`config.mk`:
```
export PLATFORM = asap7
export DESIGN_NAME = dram_addr_mapper
export DESIGN_NICKNAME = d
export VERILOG_FILES = /design/src/rtl/dram_addr_mapper.sv
export SDC_FILE = /design/constraint.sdc
export NUM_CORES = 1
export LEC_CHECK = 0
export BUFFER_PORTS_ARGS = -buffer_cell BUFx2_ASAP7_75t_R
export CAP_MARGIN = 0
export CORE_ASPECT_RATIO = 0.8
export CORE_MARGIN = 0.75
export CORE_UTILIZATION = 54
export CORNER = BC
export CTS_CLUSTER_SIZE = 40
export DETAILED_ROUTE_END_ITERATION = 16
export PLACE_DENSITY = 0.78
export SLEW_MARGIN = 25
export SYNTH_ARGS = -nofsm -noshare
export SYNTH_HDL_FRONTEND = slang
export SYNTH_SLANG_ARGS = --single-unit
```
`constraint.sdc`:
```
# times in ps, capacitances in fF
create_clock -name clk -period 320 [get_ports clk]
set_input_delay 16 -clock clk [delete_from_list [all_inputs] [get_ports clk]]
set_output_delay 16 -clock clk [all_outputs]
set_load 5 [all_outputs]
```
`src/rtl/dram_addr_mapper.sv`:
```
// dram_addr_mapper: registered L2-to-DRAM address split with open-row hit tracking and 2-entry skid buffer
module dram_addr_mapper #(
    parameter int ADDR_WIDTH   = 20,
    parameter int NUM_OF_BANKS = 8,
    parameter int NUM_OF_ROWS  = 128,
    parameter int NUM_OF_COLS  = 8,
    parameter int CNT_WIDTH    = 16,
    localparam int BANK_W = $clog2(NUM_OF_BANKS),
    localparam int ROW_W  = $clog2(NUM_OF_ROWS),
    localparam int COL_W  = $clog2(NUM_OF_COLS)
) (
    input  logic                  clk,
    input  logic                  rst_n,
    input  logic [1:0]            cfg_mode,
    input  logic                  flush,
    input  logic                  in_valid,
    output logic                  in_ready,
    input  logic [ADDR_WIDTH-1:0] in_addr,
    output logic                  out_valid,
    input  logic                  out_ready,
    output logic [BANK_W-1:0]     out_bank_id,
    output logic [ROW_W-1:0]      out_row_id,
    output logic [COL_W-1:0]      out_col_id,
    output logic                  out_row_hit,
    output logic                  out_err,
    output logic [CNT_WIDTH-1:0]  hit_count,
    output logic [CNT_WIDTH-1:0]  miss_count
);
    localparam int USED_W = COL_W + BANK_W + ROW_W;
    localparam int RW = BANK_W + ROW_W + COL_W + 2;
    logic [COL_W-1:0] col;
    logic [BANK_W-1:0] bank0, bank1, bank;
    logic [ROW_W-1:0] row0, row1, row;
    logic err, hit, accept, pop, skid_valid, wr;
    logic [RW-1:0] res, out_q, skid_q;
    logic [NUM_OF_BANKS-1:0] tv;
    logic [ROW_W-1:0] tr [NUM_OF_BANKS];
    assign col   = in_addr[COL_W-1:0];
    assign bank0 = in_addr[COL_W+BANK_W-1:COL_W];
    assign row0  = in_addr[USED_W-1:COL_W+BANK_W];
    assign row1  = in_addr[COL_W+ROW_W-1:COL_W];
    assign bank1 = in_addr[USED_W-1:COL_W+ROW_W];
    assign accept = in_valid && in_ready;
    assign pop = out_valid && out_ready;
    assign in_ready = !skid_valid;
    assign wr = accept && !err;
    assign res = {bank, row, col, hit, err};
    assign {out_bank_id, out_row_id, out_col_id, out_row_hit, out_err} = out_q;
    always_comb begin
        bank = cfg_mode == 2'd1 ? bank1 : cfg_mode == 2'd2 ? bank0 ^ row0[BANK_W-1:0] : bank0;
        row  = cfg_mode == 2'd1 ? row1 : row0;
        err  = cfg_mode == 2'd3 || |(in_addr >> USED_W);
        hit  = !err && !flush && tv[bank] && tr[bank] == row;
    end
    always_ff @(posedge clk)
        if (wr) tr[bank] <= row;
    always_ff @(posedge clk or negedge rst_n) begin
        if (!rst_n) begin
            tv         <= '0;
            hit_count  <= '0;
            miss_count <= '0;
            out_valid  <= 1'b0;
            skid_valid <= 1'b0;
            out_q      <= '0;
            skid_q     <= '0;
        end else begin
            tv <= (flush ? '0 : tv) | (wr ? NUM_OF_BANKS'(1) << bank : '0);
            if (wr && hit && ~&hit_count) hit_count <= hit_count + CNT_WIDTH'(1);
            if (wr && !hit && ~&miss_count) miss_count <= miss_count + CNT_WIDTH'(1);
            if (!out_valid || pop) begin
                out_valid  <= skid_valid || accept;
                out_q      <= skid_valid ? skid_q : accept ? res : out_q;
                skid_valid <= 1'b0;
            end else if (accept) begin
                skid_valid <= 1'b1;
                skid_q     <= res;
            end
        end
    end
endmodule
```
==> results of run 1 <==
## cell usage after synthesis, drive strengths merged
cell type / count / area, µm²
INV: 71 / 3.178
AOI21: 10 / 1.166
NAND2: 94 / 8.223
NOR3: 9 / 1.837
TIEHI: 1 / 0.04374
AO22: 2 / 0.2624
NAND3: 1 / 0.2916
DFFASRHQN: 72 / 27.29
OAI21: 10 / 1.166
AND2: 16 / 1.400
AND3: 21 / 1.837
AO21: 34 / 2.974
DFFHQN: 56 / 16.33
AO33: 1 / 0.1458
OA31: 5 / 1.094
OA222: 6 / 1.050
NOR2: 8 / 0.6998
OR3: 31 / 2.712
OA211: 21 / 2.449
AND5: 1 / 0.1166
OA21: 74 / 7.552
OR2: 11 / 0.9623
AND4: 29 / 2.960
OR5: 9 / 1.064
BUF: 56 / 4.607
AO31: 2 / 0.4666
OR4: 16 / 1.633
XNOR2: 23 / 3.732
AO211: 13 / 3.033
AOI211: 12 / 2.100
OAI22: 2 / 0.2916
## cells in the final DEF (no fill, tap or decap), types with 3 or more instances in the layout
| master | instances |
|---|---|
| DFFASRHQNx1 | 72 |
| OR5x1 | 8 |
| DFFHQNx1 | 56 |
| INVx1 | 69 |
| AOI211x1 | 12 |
| NOR2x1 | 8 |
| OA31x2 | 5 |
| NAND2x1 | 94 |
| AO21x1 | 34 |
| OR3x1 | 31 |
| OA211x2 | 21 |
| BUFx3 | 78 |
| BUFx10 | 16 |
| XNOR2x2 | 20 |
| AOI21x1 | 10 |
| AND3x1 | 21 |
| NOR3x1 | 7 |
| OA222x2 | 6 |
| NOR3x2 | 3 |
| OR4x1 | 16 |
| XNOR2x1 | 3 |
| OR2x2 | 11 |
| OAI21x1 | 10 |
| INVx4 | 4 |
| AND2x2 | 15 |
| BUFx2 | 97 |
| BUFx6f | 14 |
| OA21x2 | 74 |
| BUFx8 | 4 |
| AND4x1 | 29 |
| AO211x2 | 13 |
| INVx3 | 4 |
| TIEHIx1 | 72 |
## worst max-delay path, cell delays in order (launching register included)
cell	delay (ps)
DFFASRHQNx1	46
OR5x1	35
OR3x1	25
OR3x1	26
OR5x1	37
OR4x1	27
INVx1	8
OR5x1	27
NOR3x2	22
AND3x1	23
XNOR2x2	21
## repair_timing
| item | in CTS | in global routing |
|---|---|---|
| hold buffers | 19 | 0 |
| setup buffers | 1 | 5 |
| gates cloned | 0 | 1 |
| pin swaps | 1 | 5 |
| gates resized for setup | 1 | 0 |
| hold endpoints to repair | 56 | 0 |
| setup endpoints to repair | 1 | 12 |
## final timing paths
| check | cells after the start | to | slack (ps) |
|---|---|---|---|
| worst min-delay path | 2 | out_q[3] | -6 |
| worst max-delay path | 10 | hit_count[2] | 5 |
| worst max register to register | 10 | hit_count[2] | 5 |
| max in group asynchronous | 3 | hit_count[12] | 237 |
| min in group clk | 3 | skid_q[6] | 3 |
| worst min register to register | 1 | tv[5] | 39 |
## metal layers
| layer | global-route usage [%] | vias up | share of wire, % |
|---|---|---|---|
| M1 | - | 2849 | - |
| M2 | 27.67 | 4152 | 37 |
| M3 | 22.16 | 518 | 49 |
| M4 | 2.912 | 66 | 11 |
| M5 | 2.396 | 0 | 1.9 |
| M6 | 0 | 0 | 0 |
| M7 | 0 | - | 0 |
## cells by family (layout without fill, tap and decap cells)
family	count (synthesis)	after routing	synth area share, %
AO/OA/AOI/OAI	192	192	23.13
AND/OR/NAND/NOR	246	247	23.12
flip-flops	128	128	42.49
XOR/XNOR	23	23	3.635
other	1	72	0.04260
buffers and inverters	127	289	7.583
## per-stage QoR
| stage | cell area, µm² | hold slack, ps | setup TNS (ps) | util [%] | power [mW] |
|---|---|---|---|---|---|
| 3_5_place_dp | 117.5 | 34.21 | -699.6 | 62.86 | 0.9446 |
| 3_3_place_gp | 117.5 | 33.99 | -559.7 | 62.86 | 0.9391 |
| 4_1_cts | 124.2 | 1.555 | 0 | 66.41 | 1.591 |
| 2_1_floorplan | 105.9 | -0.9035 | 0 | - | 0.8528 |
| 6_report | 124.8 | -6.047 | 0 | 66.76 | 1.590 |
| 5_1_grt | 124.8 | 0.1475 | -2.470 | 66.76 | 1.628 |
## flip-flops by register name (all words and copies together), names as in the netlist
name	cells
hit_count	16
miss_count	16
out_q	15
out_valid	1
skid_q	15
skid_valid	1
tr	56
tv	8
## power by group
group / switching [mW] / internal (mW) / leakage, nW
Combinational: 0.188 / 0.160 / 55.0
Sequential: 0.0233 / 0.571 / 15.2
Clock: 0.252 / 0.395 / 4.60
## cell type report
cell class | count | area, µm² | area share, %
multi-input combinational | 462 | 51.44 | 41.21
sequential | 128 | 43.62 | 34.95
timing repair buffer | 186 | 15.72 | 12.59
clock buffer | 25 | 4.520 | 3.621
inverter | 71 | 3.178 | 2.546
tie | 72 | 3.149 | 2.523
tap | 90 | 2.624 | 2.102
clock inverter | 7 | 0.5832 | 0.4672
==> metrics, run 1 <==
status finished with violations; failing checks negative hold slack; routed wl M3 ~1100 µm; CTS Root Buffer Type BUFx4; post-DP HPWL roughly 1600 µm; Seq/Total Area, Yosys between 40% and 50%; Worst Tran Pin Value 191.2 ps; syn_area_per_cell 0.1432 µm²; TritonCTS clock tree done; Avg WL per Cell 2.076 µm; fmax roughly 3200 MHz; Placer Congestion 0.5995; Synth Instances ~720; CP Max Fanout 7; nets a little under 1000; Core ar. approximately 190 µm²; Worst R2R Start hit_count[1]; fillers 913; Worst Clk Skew roughly 4.4 ps; Hold Crit Class in -> async; Worst-Skew Late Latency 62 ps; MaxCap Viol Count 0; Slew HR about two fifths; Final Max Tran Viols 0; Worst setup startpoint hit_count[1]; DR pass1 iterations 3; PortBufs 75; Placed Instances 983; H-tree Lvls 4; period utilization about 99%; Starting Density between 50% and 60%; clock sink count 128; library cells used by synthesis 39; Hold Worst Slack -6.047 ps; fraction of layout instances using a drive strength above 1 41.43%; die area 234.0 µm²; pwr dens about 13000 nW/µm²; largest net degree at the start of global routing 54; non-filler instance count after layout about 1000; setup violators final 0; number of top-level pins 76; Peak supply drop 6.047 mV; GR Overflow Total 0; crit path launch type register; Setup Crit Path Kind reg -> reg; die width between 15 and 20 µm; first-pass GRT wire length 3402 µm; Clock Path Buffers 2; minimum clock period after layout approximately 320 ps; 1st-iter DRT viols 193; Ant. Diodes 0; clk slew on worst S/H paths 11 ps; antenna-violating nets left 0; DRC errors left 0; Leak 74.83 nW; Critical Path AT ~360 ps; vias per cell 7.286; Final WS setup between 4 and 5 ps; Post-Synthesis Cell Area 102.7 µm²; crit end category register; DR WL M4 248 µm; Layout area overhead 21.59%; row count 45; via count 7585; Fin. Hold Viols 4; Place WS -30.54 ps; M2 WL 807 µm; WP data required 367 ps; die height 13.83 µm; CTS buffer count 17; register bit count reported by yosys 128; Syn. warnings 1; DRT Wirelength 2161 µm; vias in the first global route ~6900; aggregate global-route resource usage 11.29%
No activity file was read; power rests on OpenSTA's default activity.
==> inputs of run 2 (changes only) <==
CORE_UTILIZATION = 60   (was 54)
HOLD_SLACK_MARGIN = 6.0   (was default)
PLACE_DENSITY = 0.82   (was 0.78)
clock period = 297 ps   (was 320 ps; I/O delays follow)
==> metrics, run 2 (synthesis gave the netlist of run 1 again) <==
status finished with violations; failing checks negative setup slack; Hold Worst Slack 8.920 ps (+14.97 ps); DR WL M4 229 µm (-7.7%); FF/Latch Area 43.62 µm² (unchanged); Worst Tran Pin Value 183.7 ps (-7.417 ps); crit end category register; most common cell after layout, fill and taps aside BUFx3; Worst Clk Skew 4.554 ps (+0.1488 ps); crit-path cells OR5x1, OR3x1, OR3x1, OR5x1, OR4x1, INVx1, OR5x1, NOR3x2, BUFx3, AND3x1, XNOR2x1; fraction of layout instances using a drive strength above 1 43.19% (+1.8 points); Hold Crit Class in -> reg; antenna-violating nets left 0 (unchanged); MaxCap Viol Count 0 (unchanged); setup TNS -68.44 ps (-68.44 ps); row count 43 (-4.4%); most used cell, CP OR5x1; fillers 754 (-17%); CTS buffer count 17 (unchanged); die area 212.9 µm² (-9.0%); DR pass1 iterations 4 (+1); nets 991 (+2.7%); WP data required 344 ps (-23 ps); Avg WL per Cell 2.010 µm (-3.2%); first-pass GRT wire length 3460 µm (+1.7%); Critical Path AT 352 ps (-10 ps); vias in the first global route 6965 (+0.48%); pwr dens 13700 nW/µm² (+7.6%); H-tree Lvls 4 (unchanged); Largest regs tr x56, hit_count x16, miss_count x16; Worst-Skew Late Latency 63 ps (about the same); M3 GRT Util 25.01% (+2.8 points); Final WS setup -7.849 ps (-12.41 ps); DRC errors left 0 (unchanged); Reg2Reg Setup Slack -8 ps (-12 ps); WP buf/inv 2 (+1); Most Crowded Layer GR M2; setup violators final 13 (+13); routed wl M3 1065 µm (unchanged); Final Max Tran Viols 0 (unchanged); vias per cell 7.262 (-0.33%); PortBufs 75 (unchanged); CTS Root Buffer Type BUFx4; minimum clock period after layout 304.8 ps (-10.59 ps); DRT Wirelength 2137 µm (-1.1%); Leak 77.28 nW (+3.3%); RSZ-0062 raised after global routing yes; CP Max Fanout 7 (unchanged); die width 16.13 µm (-4.7%); M2 WL 799 µm (-0.99%); GR Overflow Total 0 (unchanged); crit path launch type register; 1st-iter DRT viols 227 (+18%); via count 7720 (+1.8%); largest net degree at the start of global routing 73 (+35%); period utilization 102.6% (+4.1 points); design area 126.9 µm² (+1.7%); Starting Density 60.65% (+5.7 points); Fin. Hold Viols 0 (-4); Post-DP Area 118.9 µm² (+1.2%); Biggest register tr; M2 GRT Util 30.09% (+2.4 points); number of top-level pins 76 (unchanged); fmax 3280 MHz (+3.5%); final core occ 74.99% (+8.2 points); clock sink count 128 (unchanged); max reg flops 56 (unchanged); clk slew on worst S/H paths 12 ps (about the same); Place WS -51.87 ps (-21.33 ps); Max stage delay on crit path 43 ps (-3 ps); TritonCTS clock tree done; aggregate global-route resource usage 12.44% (+1.2 points); crit-path leading delay family simple AND/OR/NAND/NOR gates; worst-path cell with the longest stage delay DFFASRHQNx1; Placer Congestion 0.5924 (-1.2%); post-DP HPWL 1518 µm (-3.0%); multi-input logic area 51.51 µm² (+0.14%); Peak supply drop 6.817 mV (+13%); Setup Crit Path Kind reg -> reg; die height 13.20 µm (-4.6%); Clock Path Buffers 2 (unchanged); Ant. Diodes 0 (unchanged); Layout area overhead 23.63%; most frequent cells in the layout 103 x BUFx3, 100 x BUFx2, 94 x NAND2x1; Core ar. 169.3 µm² (-9.5%); grt M4 use 3.151% (+0.24 points); Slew HR 42.58% (+2.3 points)
## run 2: cell types whose count changed in the layout (fill, tap and decap cells not counted)
cell    change
OR4x2       +1
BUFx12      +1
BUFx8       -1
OR4x1       -1
INVx4       -3
NOR2x2      +1
INVx5       +4
INVx6       +1
BUFx6f      -4
BUFx3      +25
BUFx2       +3
NOR2x1      -1
## run 2: worst paths after layout
kind / startpoint / to / cells past startpoint
max in group asynchronous: rst_n / tv[4] / 4
worst max-delay path: hit_count[3] / hit_count[6] / 11
min in group asynchronous: rst_n / out_q[2] / 4
worst min register to register: out_q[2] / out_q[2] / 1
worst min-delay path: in_addr[13] / skid_q[0] / 4
worst max register to register: hit_count[3] / hit_count[6] / 11
## run 2: worst reg2reg max path, stage delays in order, from the launching register on
cell	delay, ps
DFFASRHQNx1	43
OR5x1	36
OR3x1	24
OR3x1	26
OR5x1	32
OR4x1	28
INVx1	7
OR5x1	26
NOR3x2	22
BUFx3	20
AND3x1	15
XNOR2x1	10
## run 2: per-layer routing
metal,vias up,share of wire [%]
M5,0,2.0
M3,516,50
M6,0,0
M1,2905,-
M7,-,0
M2,4232,37
M4,67,11
## run 2: repair_timing
| action | 4_1_cts | 5_1_grt |
|---|---|---|
| hold buffers | 24 | 1 |
| hold endpoints to repair | 89 | 1 |
| gates cloned | 1 | 0 |
| setup buffers | 5 | 2 |
| resized for setup | 1 | 2 |
| setup endpoints to repair | 16 | 27 |
| pin swaps | 10 | 7 |
## run 2: layout make-up
| cell class | count | area share, % |
|---|---|---|
| Tie cell | 72 | 2.481 |
| Tap cell | 86 | 1.976 |
| Sequential cell | 128 | 34.37 |
| Timing Repair Buffer | 212 | 13.93 |
| Inverter | 71 | 2.516 |
| Clock inverter | 9 | 0.6547 |
| Multi-Input combinational cell | 462 | 40.58 |
| Clock buffer | 23 | 3.492 |
## run 2: power by group
| part | internal [mW] | leakage [nW] | switching (mW) |
|---|---|---|---|
| Clock | 0.432 | 4.80 | 0.289 |
| Combinational | 0.176 | 57.3 | 0.202 |
| Sequential | 0.615 | 15.2 | 0.0255 |
## run 2: stage by stage
stage / std cells / total power, mW
detailed placement: 998 / 1.018
CTS: 1060 / 1.739
finish: 1063 / 1.739
global route: 1063 / 1.779
global placement: 998 / 1.013
floorplan: 788 / 0.9191
==> inputs of run 3 (changes only) <==
clock period = 290 ps   (was 297 ps; I/O delays follow)
==> metrics, run 3 (synthesis gave the netlist of run 1 again) <==
status finished with violations; failing checks negative setup slack; Post-DP Area 118.3 µm² (-0.54%); pwr dens 14600 nW/µm² (+6.6%); M2 WL 768 µm (-3.9%); Reg2Reg Setup Slack -14 ps (-6 ps); post-route total power 1.869 mW (+7.4%); crit-path cells OR5x1, OR3x1, OR3x1, OR5x1, OR4x1, INVx1, OR5x1, NOR3x2, AND3x1, BUFx3, NOR2x1; largest net degree at the start of global routing 73 (unchanged); minimum clock period after layout 303.9 ps (-0.9100 ps); R2R cell count 11 (unchanged); die height 13.20 µm (unchanged); row count 43 (unchanged); CP Max Fanout 7 (unchanged); GR Overflow Total 0 (unchanged); multi-input logic area 51.80 µm² (+0.57%); Clock Path Buffers 2 (unchanged); most frequent cells in the layout 102 x BUFx2, 98 x BUFx3, 92 x NAND2x1; Peak supply drop 8.127 mV (+19%); TritonCTS clock tree done; grt M4 use 3.778% (+0.63 points); clk slew on worst S/H paths 12 ps (about the same); crit end category register; setup violators final 16 (+3); fillers 697 (-7.6%); nets 991 (unchanged); Biggest register tr; crit path launch type register; Starting Density 60.65% (unchanged); period utilization 104.8% (+2.2 points); antenna-violating nets left 0 (unchanged); vias per cell 7.339 (+1.0%); Slew HR 40.15% (-2.4 points); Worst R2R Start hit_count[3]; Hold Crit Class in -> async; Place WS -57.06 ps (-5.191 ps); Fin. Hold Viols 0 (unchanged); Avg WL per Cell 2.123 µm (+5.6%); worst-path cell with the longest stage delay DFFASRHQNx1; CTS buffer count 17 (unchanged); DR pass1 iterations 4 (unchanged); Worst Clk Skew 5.224 ps (+0.6701 ps); FF/Latch Area 43.62 µm² (unchanged); Core ar. 169.3 µm² (unchanged); Worst Tran Pin Value 191.5 ps (+7.788 ps); die width 16.13 µm (unchanged); Most Crowded Layer GR M2; most common cell after layout, fill and taps aside BUFx2; Critical Path AT 351 ps (about the same); post-DP HPWL 1589 µm (+4.7%); Final WS setup -13.94 ps (-6.090 ps); M3 GRT Util 25.90% (+0.90 points); PortBufs 75 (unchanged); DRC errors left 0 (unchanged); M2 GRT Util 29.75% (-0.34 points); Ant. Diodes 0 (unchanged); DR WL M4 269 µm (+17%); die area 212.9 µm² (unchanged); CTS Root Buffer Type BUFx4; WP data required 337 ps (-7 ps); first-pass GRT wire length 3561 µm (+2.9%); number of top-level pins 76 (unchanged); vias in the first global route 7227 (+3.8%); Final Max Tran Viols 0 (unchanged); Leak 79.06 nW (+2.3%); R2R Path End hit_count[1]; via count 7801 (+1.0%); Placer Congestion 0.5903 (-0.35%); aggregate global-route resource usage 12.90% (+0.46 points); clock sink count 128 (unchanged); design area 128.0 µm² (+0.83%); max reg flops 56 (unchanged); MaxCap Viol Count 0 (unchanged); 1st-iter DRT viols 209 (-7.9%); routed wl M3 1153 µm (+8.3%); Max stage delay on crit path 43 ps (about the same); Layout area overhead 24.65%; most used cell, CP OR5x1; Worst-Skew Late Latency 65 ps (+2 ps); Setup Crit Path Kind reg -> reg; fraction of layout instances using a drive strength above 1 43.40% (+0.20 points); H-tree Lvls 4 (unchanged); RSZ-0062 raised after global routing yes; Largest regs tr x56, hit_count x16, miss_count x16; DRT Wirelength 2257 µm (+5.6%); fmax 3290 MHz (+0.30%)
[run 3: cell types whose count changed in the layout (fill, tap and decap cells not counted), sizes merged]
cell | before | now
BUF | 235 | 238
INV | 80 | 76
NOR3 | 10 | 11
[run 3: critical path, delay by kind of cell, from the launching register on]
family	cells	cell delay (ps)
buf+inv	2	21
flops	1	43
simple gates	9	220
[run 3: where the power goes]
part	switching, mW	internal (mW)	leakage, nW
clock	0.282	0.545	5.56
combinational	0.210	0.176	58.3
sequential	0.0266	0.630	15.2
total	0.518	1.35	79.1
[run 3: routing by layer]
| metal | part of all wire (%) | up-vias |
|---|---|---|
| M7 | 0 | - |
| M6 | 0 | 0 |
| M5 | 2.9 | 0 |
| M4 | 12 | 88 |
| M3 | 51 | 586 |
| M2 | 34 | 4222 |
| M1 | - | 2905 |
[run 3: area by class of cell]
type / instances / share of cell area [%]
inverters: 71 / 2.495
tie cells: 72 / 2.461
multi-input cells: 463 / 40.48
repair buffers: 211 / 13.88
clock inverters: 5 / 0.2962
clock buffers: 27 / 4.352
flip-flops and latches: 128 / 34.09
well taps: 86 / 1.959
[run 3: per-stage QoR]
stage / TNS, ps / std cells / util (%) / hold WS, ps
floorplan: -422.2 / 788 / - / -2.404
global placement: -1508 / 990 / 69.88 / 32.41
detailed placement: -1579 / 990 / 69.88 / 32.71
CTS: -130.1 / 1052 / 74.89 / 6.161
global route: -223.0 / 1063 / 75.61 / 8.659
finish: -148.3 / 1063 / 75.61 / 6.128
[run 3: worst max-delay path by stage]
| stage | to | from | cells after the start |
|---|---|---|---|
| after floorplan | hit_count[6] | cfg_mode[1] | 14 |
| after global placement | hit_count[8] | cfg_mode[0] | 12 |
| after detailed placement | hit_count[12] | cfg_mode[0] | 13 |
| after CTS | hit_count[12] | hit_count[4] | 10 |
| after global routing | hit_count[1] | hit_count[3] | 11 |
| final | hit_count[1] | hit_count[3] | 11 |
[run 3: timing repair]
item,4_1_cts,5_1_grt
setup buffers,5,8
gates resized for setup,3,3
setup endpoints to repair,16,32
pin swaps,14,14
hold buffers,24,2
cloned,1,1
endpoints found under the hold margin,88,6
